**src/rtl/dz_matrix_scan.sv**
```systemverilog
// rtl/dz_matrix_scan.sv - row-scanned red/green dot-matrix driver with digit glyph ROM
module dz_matrix_scan #(
    parameter int ROWS         = 8,
    parameter int COLS         = 8,
    parameter int DIV          = 4,
    parameter int BLANK        = 1,
    parameter int BLINK_FRAMES = 32
) (
    input  logic            clk,
    input  logic            rst,
    input  logic            en,
    input  logic [3:0]      num,
    input  logic [1:0]      color,
    input  logic            blink,
    output logic [ROWS-1:0] row,
    output logic [COLS-1:0] colr,
    output logic [COLS-1:0] colg,
    output logic            frame_start
);

    // Row index is one bit wider than strictly needed so "row < 8" is a real test for ROWS=8.
    localparam int SW = (DIV > 1) ? $clog2(DIV) : 1;
    localparam int RW = $clog2(ROWS + 1);
    localparam int BW = $clog2(2 * BLINK_FRAMES);

    localparam logic [SW-1:0] SLOT_LAST = SW'(DIV - 1);
    localparam logic [SW-1:0] BLANK_V   = SW'(BLANK);
    localparam logic [RW-1:0] ROW_LAST  = RW'(ROWS - 1);
    localparam logic [RW-1:0] GLYPH_H   = RW'(8);
    localparam logic [BW-1:0] BCNT_LAST = BW'(2 * BLINK_FRAMES - 1);
    localparam logic [BW-1:0] BLINK_ON  = BW'(BLINK_FRAMES);

    logic [RW-1:0] row_idx, row_n;
    logic [SW-1:0] slot_cnt, slot_n;
    logic [3:0]    s_num, s_num_n;
    logic [1:0]    s_col, s_col_n;
    logic          s_blink, s_blink_n;
    logic [BW-1:0] blink_cnt, blink_cnt_n;

    logic            frame_end;
    logic            visible;
    logic            drive;
    logic [7:0]      glyph_line;
    logic [COLS-1:0] pattern;
    logic [ROWS-1:0] row_d;
    logic [COLS-1:0] colr_d, colg_d;
    logic            frame_start_d;

    // Digit glyph ROM; row 0 sits in the top byte, bit 7 is the leftmost column.
    function automatic logic [7:0] glyph_row(input logic [3:0] n, input logic [2:0] r);
        logic [63:0] g;
        logic [5:0]  base;
        case (n)
            4'd0:    g = 64'h003C_4242_4242_423C;
            4'd1:    g = 64'h0018_1838_1818_187E;
            4'd2:    g = 64'h003C_6606_0C30_607E;
            4'd3:    g = 64'h003C_6606_1C06_663C;
            4'd4:    g = 64'h000C_1C2C_4C7E_0C0C;
            4'd5:    g = 64'h007E_607C_0606_663C;
            4'd6:    g = 64'h003C_607C_6666_663C;
            4'd7:    g = 64'h007E_060C_1830_3030;
            4'd8:    g = 64'h003C_6666_3C66_663C;
            4'd9:    g = 64'h003C_6666_3E06_0C38;
            default: g = 64'h0;
        endcase
        base = {3'd7 - r, 3'b000};
        glyph_row = g[base +: 8];
    endfunction

    // Next scan position, frame-boundary shadow load and the drive derived from that next state.
    always_comb begin
        row_n       = ROW_LAST;
        slot_n      = SLOT_LAST;
        s_num_n     = s_num;
        s_col_n     = s_col;
        s_blink_n   = s_blink;
        blink_cnt_n = blink_cnt;
        frame_end   = (row_idx == ROW_LAST) && (slot_cnt == SLOT_LAST);

        if (en) begin
            if (slot_cnt == SLOT_LAST) begin
                slot_n = '0;
                row_n  = (row_idx == ROW_LAST) ? '0 : row_idx + 1'b1;
            end else begin
                slot_n = slot_cnt + 1'b1;
                row_n  = row_idx;
            end
            if (frame_end) begin
                s_num_n     = num;
                s_col_n     = color;
                s_blink_n   = blink;
                blink_cnt_n = (blink_cnt == BCNT_LAST) ? '0 : blink_cnt + 1'b1;
            end
        end

        visible    = !s_blink_n || (blink_cnt_n < BLINK_ON);
        glyph_line = glyph_row(s_num_n, row_n[2:0]);
        pattern    = '0;
        if (visible && (row_n < GLYPH_H)) begin
            pattern[COLS-1 -: 8] = glyph_line;
        end

        drive         = en && !(slot_n < BLANK_V);
        row_d         = drive ? ~(ROWS'(1) << row_n) : '1;
        colr_d        = drive ? (pattern & {COLS{s_col_n[0]}}) : '0;
        colg_d        = drive ? (pattern & {COLS{s_col_n[1]}}) : '0;
        frame_start_d = en && frame_end;
    end

    // State, shadows and registered drive; reset parks the scan just before a frame end.
    always_ff @(posedge clk or posedge rst) begin
        if (rst) begin
            row_idx     <= ROW_LAST;
            slot_cnt    <= SLOT_LAST;
            s_num       <= '0;
            s_col       <= '0;
            s_blink     <= 1'b0;
            blink_cnt   <= '0;
            row         <= '1;
            colr        <= '0;
            colg        <= '0;
            frame_start <= 1'b0;
        end else begin
            row_idx     <= row_n;
            slot_cnt    <= slot_n;
            s_num       <= s_num_n;
            s_col       <= s_col_n;
            s_blink     <= s_blink_n;
            blink_cnt   <= blink_cnt_n;
            row         <= row_d;
            colr        <= colr_d;
            colg        <= colg_d;
            frame_start <= frame_start_d;
        end
    end

endmodule

```
**config.mk**
```make
export PLATFORM = ihp-sg13g2
export DESIGN_NAME = dz_matrix_scan
export DESIGN_NICKNAME = d
export VERILOG_FILES = /design/src/rtl/dz_matrix_scan.sv
export SDC_FILE = /design/constraint.sdc
export NUM_CORES = 1
export LEC_CHECK = 0
export BUFFER_PORTS_ARGS = -buffer_cell sg13g2_buf_1
export CAP_MARGIN = 25
export CELL_PAD_IN_SITES_DETAIL_PLACEMENT = 0
export CELL_PAD_IN_SITES_GLOBAL_PLACEMENT = 2
export CORE_AREA = 18 18 108 200
export DETAILED_ROUTE_END_ITERATION = 8
export DIE_AREA = 0 0 126 218
export PLACE_DENSITY_LB_ADDON = 0.1
export SYNTH_ARGS = -nofsm -noshare
export SYNTH_HDL_FRONTEND = slang
export SYNTH_SLANG_ARGS = --single-unit
```
**constraint.sdc**
```tcl
create_clock -name clk -period 1.5 [get_ports clk]
set_input_delay 0.075 -clock clk [delete_from_list [all_inputs] [get_ports clk]]
set_output_delay 0.075 -clock clk [all_outputs]
set_load 0.02 [all_outputs]
```
-- Yosys cells after proc, flatten, opt, wreduce, memory -nomap -nowiden
Memory sizes are Yosys's and may differ from the RTL's.
Cells that the tools add are included.
- add/subtract/negate cells: 4
- $mul: 0
- divide/modulo/power cells: 0
- magnitude comparators: 3
- eq/ne operators: 3
- shifts and indexed selects: 2
- multiplexer cells: 18
- bitwise logic cells: 3
- reduce and logical (&&, ||, !) cells: 7
- operators by type and width (kind ; count):
    indexed part select 64 x 7 -> 8 bit ; 1
    two-way mux 8 bit ; 4
    two-way mux 4 bit ; 5
    two-way mux 6 bit ; 3
    bitwise AND 8 bit ; 2
    two-way mux 2 bit ; 4
    inverter 8 bit ; 1
    << shifter 1 x 4 -> 8 bit, first input constant ; 1
    adder 6 x 1 -> 6 bit, second input constant ; 1
    == test 6 bit, second input constant ; 1
    less-than comparator 6 bit, second input constant ; 1
    adder 4 x 1 -> 4 bit, second input constant ; 1
    == test 4 x 3 -> 1 bit, second input constant ; 1
    logical AND 1 bit ; 4
    less-than comparator 4 bit, second input constant ; 1
    subtractor 3 bit, first input constant ; 1
    adder 2 x 1 -> 2 bit, second input constant ; 1
    == test 2 bit, second input constant ; 1
    zero test 1 bit ; 2
    less-than comparator 2 x 1 -> 1 bit, second input constant ; 1
    two-way mux 1 bit ; 2
    logical OR 1 bit ; 1
- bits in registers: 44
- bits in latches: 0
- bits in writable memories: 0
- bits in read-only memories: 672
- input bits: 10
- output and inout port bits: 25
- word-level logic and storage cells: 51
- memories: 1
- memory list (name ; words ; bits a word ; rd ports ; clocked after Yosys merged registers in ; wr ports ; line ; RTL):
    (name not given) ; 16 ; 42 ; 1 ; 0 ; 0 ; 53 ; case (n)

-- Depth between registers and ports, before layout
Gate-level depths: netlist (run 1).
- depth after elaboration: 10
- gate-level depth with buffers: 10
- depth with buffers taken out: 9

-- Worst setup path before layout (run 1)
Ideal clock, no wire load.
- kind: register to register
- start point: register row_idx[0]
- end point: register colg[4]
- setup time: 0.117 ns
- arrival: 1.406 ns
- required time: 1.383 ns
- path slack: -0.023 ns
- cell stages (with the launch flop): 10
- buffers on the path: 2
- period minus slack after synthesis: 1.523 ns
- cell sequence: dfrbpq_1 -> or4_1 -> nor3_2 -> buf_8 -> mux2_1 -> buf_8 -> o21ai_1 -> a221oi_1 -> a221oi_1 -> and2_1
- elaborated cells on any way between the ends: 25
- those cells by class: 2 x add/sub; 2 x order compare; 1 x eq/ne; 1 x shift; 13 x mux; 1 x bitwise; 4 x reduce/logical; 1 x memory
- RTL lines (item ; line ; RTL):
    start: declaration ; 33 ; logic [RW-1:0] row_idx, row_n;
    start signal: assignment ; 124 ; row_idx <= row_n;
    == test 4 x 3 -> 1 bit ; 78 ; frame_end = (row_idx == ROW_LAST) && (slot_cnt == SLOT_LAST);
    logical AND 1 bit ; 78 ;
    two-way mux 4 bit ; 88 ; if (frame_end) begin
    two-way mux 4 bit ; 80 ; if (en) begin
    via s_num_n[1] ; 35 ; logic [3:0] s_num, s_num_n;
    memory (16 x 42 bit) ; - ;
    indexed part select 64 x 7 -> 8 bit ; 67 ; glyph_row = g[base +: 8];
    two-way mux 8 bit ; 99 ; if (visible && (row_n < GLYPH_H)) begin
    bitwise AND 8 bit ; 106 ; colg_d = drive ? (pattern & {COLS{s_col_n[1]}}) : '0;
    two-way mux 8 bit ; 106 ;
    via colg_d[4] ; 46 ; logic [COLS-1:0] colr_d, colg_d;
    end signal: assignment ; 132 ; colg <= colg_d;
    end: declaration ; 17 ; output logic [COLS-1:0] colg,
The timed path passes the listed nets, and every way through them passes these cells.

-- Worst setup path after layout (run 1)
- start point: register row_idx[0]
- end point: register colg[1]
- cells in the longest elaborated chain, start to end: 10
- elaborated cells on any way between the ends: 25
- those cells by class: 2 x add/sub; 2 x order compare; 1 x eq/ne; 1 x shift; 13 x mux; 1 x bitwise; 4 x reduce/logical; 1 x memory
- RTL lines (item ; line):
    branches (longest 8 deep; another with adder 4 x 1 -> 4 bit) ; -
    bitwise AND 8 bit (*) ; 106
    two-way mux 8 bit (*) ; 106
    via colg_d[1] ; 46
Mark *: on every way through the listed nets, which the timed path passes.

==> results of run 1 <==
worst max-delay path: stages, from the launching register on:
cell and delay (ns):
dfrbpq_1 0.17, or4_1 0.22, nor3_2 0.12, buf_8 0.12, buf_8 0.08, mux2_2 0.24, o21ai_1 0.06, a21oi_1 0.08
a221oi_1 0.27, buf_2 0.15, nor3_1 0.03
layer usage:
metal	vias to the layer above	global-route usage (%)
Metal1	1635	-
Metal2	1436	25.38
Metal3	114	7.926
Metal4	0	0.6269
Metal5	-	0
per-stage QoR:
step | TNS, ns | worst slack, ns
finish | -1.145 | -0.1647
global route | -2.309 | -0.2195
CTS | -1.143 | -0.1364
detailed placement | -1.601 | -0.1858
global placement | -1.448 | -0.1880
floorplan | 0 | 0.003821
timing repair:
item | in CTS | in global routing
pin swaps | 16 | 16
endpoints found under the hold margin | 0 | 0
gates cloned | 0 | 0
resized for setup | 9 | 11
setup buffers | 20 | 5
endpoints found under the setup margin | 12 | 13
registers in the layout, summed over array words and instances (netlist names):
signal       count
s_col            2
colg             6
slot_cnt         2
s_num            4
row              8
colr             6
frame_start      1
s_blink          1
blink_cnt        6
row_idx          4
Yosys cell counts (all sizes together):
cell type  count  area share (%)
inv           30             3.2
nand2b        13             2.2
nor2b          7             1.2
o21ai         29             4.8
dfrbpq        40              36
mux4           2             1.4
nand2         29             3.8
nand3b         2            0.46
a21o           7             1.6
tielo          1            0.13
a22oi          3            0.59
nor2          38             5.0
or3            3            0.73
nand3         19             3.1
nor3          22             4.0
mux2          25             8.4
xor2           4             1.1
buf           34             6.1
and4           1            0.26
a221oi         9             2.4
or4            1            0.26
and3           8             1.8
xnor2          8             2.1
nor4           7             2.0
nand4          2            0.40
a21oi         26             4.4
or2            8             1.4
and2           9             1.5
worst max path at each step:
stage / from / end / slack, ns / cells after the start
floorplan: slot_cnt[1]$_DFF_PP1_ / colg[4]$_DFF_PP0_ / 0.004 / 9
global placement: slot_cnt[1]$_DFF_PP1_ / colr[1]$_DFF_PP0_ / -0.19 / 10
detailed placement: slot_cnt[1]$_DFF_PP1_ / colg[4]$_DFF_PP0_ / -0.19 / 8
CTS: row_idx[0]$_DFF_PP1_ / colg[1]$_DFF_PP0_ / -0.14 / 11
global route: row_idx[0]$_DFF_PP1_ / colr[1]$_DFF_PP0_ / -0.22 / 10
finish: row_idx[0]$_DFF_PP1_ / colg[1]$_DFF_PP0_ / -0.16 / 10
power by group through the flow:
stage / registers [W] / logic [W] / clock network [W]
floorplan: 0.00181 / 0.00138 / 0
global placement: 0.00187 / 0.00216 / 0
detailed placement: 0.00187 / 0.00215 / 0
CTS: 0.00186 / 0.00225 / 0.000709
global route: 0.00188 / 0.00253 / 0.000751
finish: 0.00186 / 0.00231 / 0.000694
cell families (layout without fill, tap and decap cells):
kind of cell,Yosys count,in the layout,share of synthesized area (%)
XOR/XNOR,12,12,3.169
multiplexers,27,27,9.772
other,1,4,0.1321
AND/OR/NAND/NOR,169,169,28.19
flip-flops,40,40,35.66
buffers and inverters,64,200,9.310
AO/OA/AOI/OAI,74,74,13.77
final cells by class:
type | count | area (µm²) | area share, %
timing repair buffer | 161 | 1470 | 21.28
sequential | 40 | 1960 | 28.38
inverter | 30 | 177.8 | 2.575
tie | 4 | 29.03 | 0.4204
clock buffer | 9 | 212.3 | 3.074
multi-input combinational | 282 | 3057 | 44.27
==> summary.md, run 1 <==
| Metric | Value |
|---|---|
| Final core occ | `about 43%` |
| Synthesis Warnings | `1` |
| Total track usage | `between 7 and 8%` |
| Rel. slew slack | `88.98%` |
| Post-Syn Area | `between 5000 and 6000 µm²` |
| CP required | `approximately 1.6 ns` |
| Tmin final | `1.665 ns` |
| Crit path launch type | `flop` |
| # DRC | `0` |
| Crit path kind | `flop to flop` |
| Reg2reg end | `colg[1]$_DFF_PP0_` |
| First-pass GRT wire length | `between 20000 and 25000 µm` |
| Status | `finished, violations left` |
| CTS tree | `done` |
| Leakage power | `~590 nW` |
| CTS Root Cell | `buf_8` |
| Drt via density | `a little over 6` |
| Die height | `roughly 220 µm` |
| Vias in the first global route | `~3100` |
| Max capacitance violation total | `0` |
| CP max FO | `6` |
| Hold-fix buffers, CTS | `0` |
| Die width | `approximately 130 µm` |
| Ports | `35` |
| Largest net degree at the start of global routing | `9` |
| Pre-antenna DRT Iters | `4` |
| Setup Viol. Count Final | `12` |
| Fmax | `between 0.6 and 0.7 GHz` |
| Max Slew Vio Count | `0` |
| DRT iter0 DRCs | `between 200 and 300` |
| Initial Util | `about a third` |
| Sequential share of the synthesized area | `35.66%` |
| WHS | `around 0.11 ns` |
| Total power | `between 0.004 and 0.005 W` |
| RSZ-0062 raised after global routing | `true` |
| Via Count | `approximately 3200` |
| Sink Count | `40` |
| VDD IR max | `approximately 5.8 mV` |
| Clock buffer depth | `2` |
| Routed length on Metal3 | `about 4500 µm` |
| Clock slew at reported path FFs | `0.03 ns` |
| Syn Area/Cell | `between 10 and 15 µm²` |
| DP Cell Count | `500` |
| NumNets Final | `between 500 and 600` |
| CTS H-Tree Depth | `3` |
| Count of different cell masters after synthesis | `40` |
| CP endpoint kind | `flop` |
| Cell Area, Placed | `between 6000 and 7000 µm²` |
| Most frequent cells in the layout | `114 x buf_1, 40 x dfrbpq_1, 38 x nor2_1` |
| DR WL Metal4 | `~1100 µm` |
| Mapped Cells | `about 390` |
| Reg2Reg Depth | `10` |
| Worst setup margin | `-0.1647 ns` |
| Avg WL per Cell | `between 20 and 30 µm` |
| Area delta synth->final | `25.65%` |
| Share of total power in combinational logic | `47.5%` |
| Top routing layer used | `Metal4` |
| Routability cong. | `approximately 0.47` |
| WL Metal2 | `9666 µm` |
| PwrDens | `roughly 700 nW/µm²` |
| Reg power frac | `around two fifths` |
| Final worst path period share | `111.0%` |
| FF-to-FF setup slack | `-0.16 ns` |
| IO buf count | `30` |
| Clock power frac | `around 14%` |
| Tapcell Cnt | `0` |
| Hold Path Sink | `s_blink$_DFF_PP0_` |
| Most common cell after layout, fill and taps aside | `buf_1` |
| RR Startpoint | `row_idx[0]$_DFF_PP1_` |
| Failing checks | `negative setup slack` |
| Full die area | `around 27000 µm²` |
| Post-route design area | `about 6900 µm²` |
| Slew @ Worst Pin | `roughly 0.28 ns` |
| CTS buffer count | `9` |
| Cell Rows | `47` |
| Worst hold path depth | `2` |
| Share of layout cells above drive strength 1 | `around 16%` |
| Worst-Skew Late Latency | `roughly 0.17 ns` |
| Final hold violation count | `0` |
| Antenna-violating nets left | `0` |
| DP HPWL | `13010 µm` |
| Register bit count reported by yosys | `40` |
| Critical path data arrival time | `1.72 ns` |
| Power Internal | `approximately 0.0032 W` |
| WL final | `15280 µm` |
| Ant diodes | `0` |
| Non-Filler Instances | `between 500 and 600` |
| Grt ovf | `0` |
| Hold/Removal Path Class | `input port to flop` |
| CORE AREA | `around 16000 µm²` |
| Switching Share | `between 30% and 40%` |
| Hold_sp | `blink` |
| Switching pwr | `0.001642 W` |
| Worst Skew | `0.002281 ns` |
| Initial antenna violation count | `0` |
| Fillers | `between 1000 and 1500` |
| Max-fanout violation count | `0` |
(Power assumes the default switching activity.)
==> inputs of run 2 (changes only) <==
- RECOVER_POWER: default -> 50
==> summary.md, run 2 (synthesis gave the netlist of run 1 again) <==
| Metric | Value |
|---|---|
| Status | `finished, violations left` |
| Failing checks | `negative setup slack` |
| DRT iter0 DRCs | `289 (unchanged)` |
| Reg2Reg Depth | `10 (unchanged)` |
| WL Metal2 | `9647 µm (-0.20%)` |
| WL final | `15290 µm (about the same)` |
| Worst Skew | `0.002281 ns (unchanged)` |
| Critical path's slowest cell | `a221oi_1` |
| Multi-input gate area | `3057 µm² (unchanged)` |
| Via Count | `3186 (+0.031%)` |
| Reg power frac | `38.2% (about the same)` |
| Max Slew Vio Count | `0 (unchanged)` |
| Cell family with most CP delay | `compound AO/OA/AOI/OAI gates` |
| CP required | `1.55 ns (about the same)` |
| Antenna-violating nets left | `0 (unchanged)` |
| Dpl ws | `-0.1858 ns (unchanged)` |
| Routability cong. | `0.4714 (unchanged)` |
| Post-route design area | `6904 µm² (about the same)` |
| Tapcell Cnt | `0 (unchanged)` |
| CTS buffer count | `9 (unchanged)` |
| CP dominant cell by count | `buf_8` |
| CP bufs+invs | `3 (unchanged)` |
| Ports | `35 (unchanged)` |
| Avg WL per Cell | `29.06 µm (about the same)` |
| Area delta synth->final | `25.62% (about the same)` |
| Worst setup margin | `-0.1642 ns (+0.0004700 ns)` |
| CTS Root Cell | `buf_8` |
| Max FFs per register | `8 (unchanged)` |
| FF-to-FF setup slack | `-0.16 ns (about the same)` |
| Initial Util | `34.46% (unchanged)` |
| Ant diodes | `0 (unchanged)` |
| CTS tree | `done` |
| Top routing layer used | `Metal4` |
| Clock power frac | `14.3% (about the same)` |
| Power Internal | `0.003214 W (about the same)` |
| Slew @ Worst Pin | `0.2762 ns (-0.0000002384 ns)` |
| Vias in the first global route | `3061 (unchanged)` |
| RR Startpoint | `row_idx[0]$_DFF_PP1_` |
| Reg2reg end | `colg[1]$_DFF_PP0_` |
| Die height | `218 µm (unchanged)` |
| Cell Area, Placed | `6448 µm² (unchanged)` |
| Full die area | `27470 µm² (unchanged)` |
| # DRC | `0 (unchanged)` |
| Share of total power in combinational logic | `47.5% (about the same)` |
| Leakage power | `591.0 nW (about the same)` |
| CTS H-Tree Depth | `3 (unchanged)` |
| Switching Share | `33.81% (about the same)` |
| Register bank with the most flops | `row` |
| Max capacitance violation total | `0 (unchanged)` |
| Initial antenna violation count | `0 (unchanged)` |
| IO buf count | `30 (unchanged)` |
| Most frequent cells in the layout | `115 x buf_1, 40 x dfrbpq_1, 38 x nor2_1` |
| Worst-Skew Late Latency | `0.17 ns (about the same)` |
| Crit path kind | `flop to flop` |
| CORE AREA | `15950 µm² (unchanged)` |
| Rel. slew slack | `88.98% (unchanged)` |
| Die width | `126 µm (unchanged)` |
| Largest net degree at the start of global routing | `9 (unchanged)` |
| Routed length on Metal3 | `4531 µm (+0.18%)` |
| Grt ovf | `0 (unchanged)` |
| Pre-antenna DRT Iters | `4 (unchanged)` |
| Final hold violation count | `0 (unchanged)` |
| Setup Viol. Count Final | `12 (unchanged)` |
| Clock slew at reported path FFs | `0.03 ns (about the same)` |
| Worst hold path depth | `2 (unchanged)` |
| Critical Path Max Stage Delay | `0.27 ns (about the same)` |
| Share of layout cells above drive strength 1 | `15.97% (-0.19 points)` |
| Final worst path period share | `110.9% (about the same)` |
| Fillers | `1055 (-0.095%)` |
| DP HPWL | `13010 µm (unchanged)` |
| NumNets Final | `538 (unchanged)` |
| Total track usage | `7.944% (unchanged)` |
| Cell Rows | `47 (unchanged)` |
| Reg area | `1960 µm² (unchanged)` |
| PwrDens | `703.4 nW/µm² (about the same)` |
| Clock buffer depth | `2 (unchanged)` |
| DR WL Metal4 | `1106 µm (+1.5%)` |
| Crit path launch type | `flop` |
| Drt via density | `6.057 (about the same)` |
| Fmax | `0.6009 GHz (about the same)` |
| Sink Count | `40 (unchanged)` |
| Hold-fix buffers, CTS | `0 (unchanged)` |
| Crit-path cells | `or4_1, nor3_2, buf_8, buf_8, mux2_2, o21ai_1, a21oi_1, a221oi_1, buf_2, nor3_1` |
| RSZ-0062 raised after global routing | `true` |
| First-pass GRT wire length | `22930 µm (unchanged)` |
| VDD IR max | `5.823 mV (about the same)` |
| Hold_sp | `blink` |
| Hold/Removal Path Class | `input port to flop` |
| CP max FO | `6 (unchanged)` |
| CP endpoint kind | `flop` |
| Tmin final | `1.664 ns (-0.0004700 ns)` |
| Switching pwr | `0.001642 W (about the same)` |
| Most common cell after layout, fill and taps aside | `buf_1` |
| Hold Path Sink | `s_blink$_DFF_PP0_` |
| Max-fanout violation count | `0 (unchanged)` |
| Critical path data arrival time | `1.72 ns (about the same)` |
==> run 2: power groups by stage <==
stage | Clock, W | Sequential [W] | Combinational (W)
after CTS | 0.000709 | 0.00186 | 0.00225
after floorplan | 0 | 0.00181 | 0.00138
final | 0.000693 | 0.00186 | 0.00231
after detailed placement | 0 | 0.00187 | 0.00215
after global routing | 0.000751 | 0.00188 | 0.00253
after global placement | 0 | 0.00187 | 0.00216
==> run 2: what timing repair did <==
item | 4_1_cts | 5_1_grt
gates resized for setup | 9 | 11
pin swaps | 16 | 16
endpoints found under the setup margin | 12 | 13
setup buffers | 20 | 5
==> run 2: worst max path at each step <==
stage | startpoint | to | slack (ns) | cells after the start
2_1_floorplan | slot_cnt[1]$_DFF_PP1_ | colg[4]$_DFF_PP0_ | 0.004 | 9
4_1_cts | row_idx[0]$_DFF_PP1_ | colg[1]$_DFF_PP0_ | -0.14 | 11
5_1_grt | row_idx[0]$_DFF_PP1_ | colr[1]$_DFF_PP0_ | -0.22 | 10
6_report | row_idx[0]$_DFF_PP1_ | colg[1]$_DFF_PP0_ | -0.16 | 10
3_5_place_dp | slot_cnt[1]$_DFF_PP1_ | colg[4]$_DFF_PP0_ | -0.19 | 8
3_3_place_gp | slot_cnt[1]$_DFF_PP1_ | colr[1]$_DFF_PP0_ | -0.19 | 10
==> run 2: cell type report <==
class	instances	share of cell area (%)
tie	4	0.4205
sequential	40	28.38
timing repair buffer	161	21.26
clock buffer	9	3.075
inverter	30	2.576
multi-input combinational	282	44.28
==> run 2: per-layer routing <==
| metal | vias up | global-route usage, % |
|---|---|---|
| Metal1 | 1635 | - |
| Metal4 | 0 | 0.6269 |
| Metal5 | - | 0 |
| Metal2 | 1437 | 25.38 |
| Metal3 | 114 | 7.926 |
==> run 2: per-stage QoR <==
step / std cells / utilization [%] / power [W] / hold WS, ns / TNS, ns
floorplan: 390 / - / 0.003186 / 0.2065 / 0
global route: 526 / 43.29 / 0.005160 / 0.1060 / -2.309
detailed placement: 500 / 40.44 / 0.004020 / 0.2785 / -1.601
CTS: 524 / 42.84 / 0.004822 / 0.1054 / -1.143
finish: 526 / 43.29 / 0.004856 / 0.1137 / -1.144
global placement: 500 / 40.44 / 0.004027 / 0.2759 / -1.448
==> inputs of run 3 (changes only) <==
- ABC_AREA: default -> 1
- CORE_AREA: 18 18 108 200 -> 18 18 99 181
- DIE_AREA: 0 0 126 218 -> 0 0 117 199
==> summary.md, run 3 <==
| Metric | Value |
|---|---|
| Status | `finished, violations left` |
| Failing checks | `negative setup slack` |
| Top post-synthesis cells by area | `dfrbpq_1 47%, nand2_1 11%, nor2_1 5.8%` |
| Avg WL per Cell | `22.76 µm (-22%)` |
| Power Internal | `0.002831 W (-12%)` |
| DP Cell Count | `409 (-18%)` |
| CP dominant cell by count | `nand2_2` |
| Most frequent cells in the layout | `118 x buf_1, 43 x nand2_1, 38 x nand2_2` |
| Switching Share | `30.15% (-3.7 points)` |
| Clock power frac | `17.0% (+2.7 points)` |
| # DRC | `0 (unchanged)` |
| Ports | `35 (unchanged)` |
| Via Count | `2301 (-28%)` |
| Sequential share of the synthesized area | `47.18% (+12 points)` |
| First-pass GRT wire length | `15790 µm (-31%)` |
| Pre-antenna DRT Iters | `4 (unchanged)` |
| Register bit count reported by yosys | `40 (unchanged)` |
| Final hold violation count | `0 (unchanged)` |
| Worst setup margin | `-0.2140 ns (-0.04977 ns)` |
| Crit path kind | `flop to flop` |
| Syn Area/Cell | `13.89 µm² (-2.2%)` |
| Grt ovf | `0 (unchanged)` |
| Max-fanout violation count | `0 (unchanged)` |
| Switching pwr | `0.001222 W (-26%)` |
| RSZ-0062 raised after global routing | `true` |
| Most common cell after layout, fill and taps aside | `buf_1` |
| Tmin final | `1.714 ns (+0.04977 ns)` |
| Crit path launch type | `flop` |
| Max Slew Vio Count | `0 (unchanged)` |
| Ant diodes | `0 (unchanged)` |
| Hold-fix buffers, CTS | `0 (unchanged)` |
| Most common cell in the netlist | `nand2_1` |
| Final worst path period share | `114.3% (+3.3 points)` |
| Die height | `199 µm (-8.7%)` |
| CTS H-Tree Depth | `3 (unchanged)` |
| Worst Skew | `0.003714 ns (+0.001433 ns)` |
| WL final | `10110 µm (-34%)` |
| Count of different cell masters after synthesis | `30 (-25%)` |
| Mapped Cells | `299 (-23%)` |
| Clock slew at reported path FFs | `0.03 ns (about the same)` |
| Hold/Removal Path Class | `input port to flop` |
| DRT iter0 DRCs | `122 (-58%)` |
| Synth area leader | `dfrbpq_1` |
| Critical path's slowest cell | `dfrbpq_2` |
| CP required | `1.54 ns (about the same)` |
| Setup Viol. Count Final | `12 (unchanged)` |
| Post-Syn Area | `4153 µm² (-24%)` |
| Rel. slew slack | `90.08% (+1.1 points)` |
| Crit-path cells | `buf_2, nor2_2, nand3_1, nor2_2, buf_1, nand3_1, nand2_2, nand2_2, nand2_2, nand2_2, buf_8, buf_1, nand3_1, nand2_1, a21oi_2, nand2_2, nand2_2, nor2_1` |
| VDD IR max | `10.27 mV (+76%)` |
| Drt via density | `5.182 (-14%)` |
| Cell family with most CP delay | `simple AND/OR/NAND/NOR gates` |
| Max FFs per register | `8 (unchanged)` |
| Synthesis Warnings | `1 (unchanged)` |
| Vias in the first global route | `2296 (-25%)` |
| Critical path data arrival time | `1.76 ns (+0.04 ns)` |
| Slew @ Worst Pin | `0.2486 ns (-0.02757 ns)` |
| Total track usage | `6.396% (-1.5 points)` |
| CP max FO | `7 (+1)` |
| Largest net degree at the start of global routing | `9 (unchanged)` |
| Post-synth top flop | `dfrbpq_1` |
| Reg power frac | `43.7% (+5.5 points)` |
| CP bufs+invs | `4 (+1)` |
| Full die area | `23280 µm² (-15%)` |
| NumNets Final | `456 (-15%)` |
| Non-Filler Instances | `444 (-16%)` |
| Initial antenna violation count | `0 (unchanged)` |
| Routability cong. | `0.5238 (+11%)` |
| Routed length on Metal3 | `3194 µm (-30%)` |
| CORE AREA | `12800 µm² (-20%)` |
| PwrDens | `717.7 nW/µm² (+2.0%)` |
| Share of layout cells above drive strength 1 | `24.77% (+8.8 points)` |
| Fmax | `0.5834 GHz (-2.9%)` |
| Initial Util | `32.44% (-2.0 points)` |
| Share of total power in combinational logic | `39.3% (-8.2 points)` |
| DR WL Metal4 | `953 µm (-14%)` |
| Sink Count | `40 (unchanged)` |
| Final core occ | `44.12% (+0.83 points)` |
| IO buf count | `30 (unchanged)` |
| Die width | `117 µm (-7.1%)` |
| Leakage power | `468.2 nW (-21%)` |
| Tapcell Cnt | `0 (unchanged)` |
| DP HPWL | `8302 µm (-36%)` |
| Worst-Skew Late Latency | `0.17 ns (about the same)` |
| CTS Root Cell | `buf_8` |
| CTS buffer count | `9 (unchanged)` |
| Max capacitance violation total | `0 (unchanged)` |
| CTS tree | `done` |
| Clock buffer depth | `2 (unchanged)` |
| Cell Rows | `42 (-11%)` |
| Synth top cells by count | `63 x nand2_1, 40 x dfrbpq_1, 34 x inv_1` |
| Critical Path Max Stage Delay | `0.18 ns (-0.09 ns)` |
| Register bank with the most flops | `row` |
| Area delta synth->final | `36.00%` |
| Synth top area share | `47.18% (+12 points)` |
| WL Metal2 | `5958 µm (-38%)` |
| Antenna-violating nets left | `0 (unchanged)` |
| CP endpoint kind | `flop` |
run 3: cell count changes after synthesis, sizes merged, moves of 8 or more:
| cell | before | now |
|---|---|---|
| and2 | 9 | 1 |
| a21oi | 26 | 15 |
| nand2b | 13 | 5 |
| buf | 34 | 8 |
| nor3 | 22 | 8 |
| nand2 | 29 | 81 |
| inv | 30 | 41 |
| o21ai | 29 | 14 |
| a221oi | 9 | 0 |
| mux2 | 25 | 1 |
| or2 | 8 | 0 |
run 3: cell type report:
type | instances | area [µm²]
Clock buffer | 9 | 212.3
Fill cell | 856 | 7154
Inverter | 41 | 250.4
Multi-Input combinational cell | 209 | 2003
Sequential cell | 40 | 1965
Tie cell | 4 | 29.03
Timing Repair Buffer | 141 | 1188
run 3: through the flow:
stage	hold slack [ns]	TNS [ns]	power (W)	worst slack [ns]	area, µm²
2_1_floorplan	0.1553	0	0.002555	0.06879	4175
3_3_place_gp	0.2701	-2.689	0.003119	-0.2663	5002
3_5_place_dp	0.2708	-2.695	0.003113	-0.2477	5002
4_1_cts	0.1100	-2.065	0.003974	-0.1838	5510
5_1_grt	0.1176	-3.697	0.004304	-0.3266	5648
6_report	0.1155	-2.094	0.004054	-0.2140	5648
run 3: path summary, 6_finish.rpt:
kind	end	from	slack [ns]	cells after the start
max in group asynchronous	blink_cnt[0]$_DFFE_PP0P_	rst	0.73	4
max reg2reg	colg[6]$_DFF_PP0_	slot_cnt[1]$_DFF_PP1_	-0.21	18
min reg2reg	blink_cnt[4]$_DFFE_PP0P_	blink_cnt[4]$_DFFE_PP0P_	0.28	1
min in group asynchronous	colr[3]$_DFF_PP0_	rst	0.22	2
max	colg[6]$_DFF_PP0_	slot_cnt[1]$_DFF_PP1_	-0.21	18
min	s_blink$_DFF_PP0_	blink	0.12	2
run 3: kinds of logic after synthesis:
kind of cell	count (synthesis)	synth area share, %
multiplexers	1	0.4369
AND/OR/NAND/NOR	172	35.26
buffers and inverters	49	8.126
other	1	0.1748
flip-flops	40	47.18
XOR/XNOR	6	2.097
AO/OA/AOI/OAI	30	6.727
run 3: worst register-to-register path, stage by stage, from the launching register on:
cell and delay (ns):
dfrbpq_2 0.18, buf_2 0.08, nor2_2 0.06, nand3_1 0.11
nor2_2 0.14, buf_1 0.10, nand3_1 0.08, nand2_2 0.09
nand2_2 0.11, nand2_2 0.06, nand2_2 0.07, buf_8 0.09
buf_1 0.06, nand3_1 0.04, nand2_1 0.07, a21oi_2 0.11
nand2_2 0.07, nand2_2 0.04, nor2_1 0.03
run 3: power groups by stage:
stage / Clock (W) / Sequential, W / Combinational, W
after floorplan: 0 / 0.00180 / 0.000751
after global placement: 0 / 0.00178 / 0.00134
after detailed placement: 0 / 0.00178 / 0.00133
after CTS: 0.000708 / 0.00177 / 0.00149
after global routing: 0.000752 / 0.00179 / 0.00177
final: 0.000688 / 0.00177 / 0.00159
run 3: timing repair:
action,CTS,global route
setup endpoints to repair,12,15
gates resized for setup,35,18
pin swaps,25,22
setup buffers,19,8
run 3: per-layer routing:
layer | global-route usage (%) | vias to the layer above | share of wire [%]
Metal3 | 7.159 | 78 | 32
Metal4 | 0.4950 | 0 | 9.4
Metal1 | - | 1258 | -
Metal2 | 19.78 | 965 | 59
Metal5 | 0 | - | 0
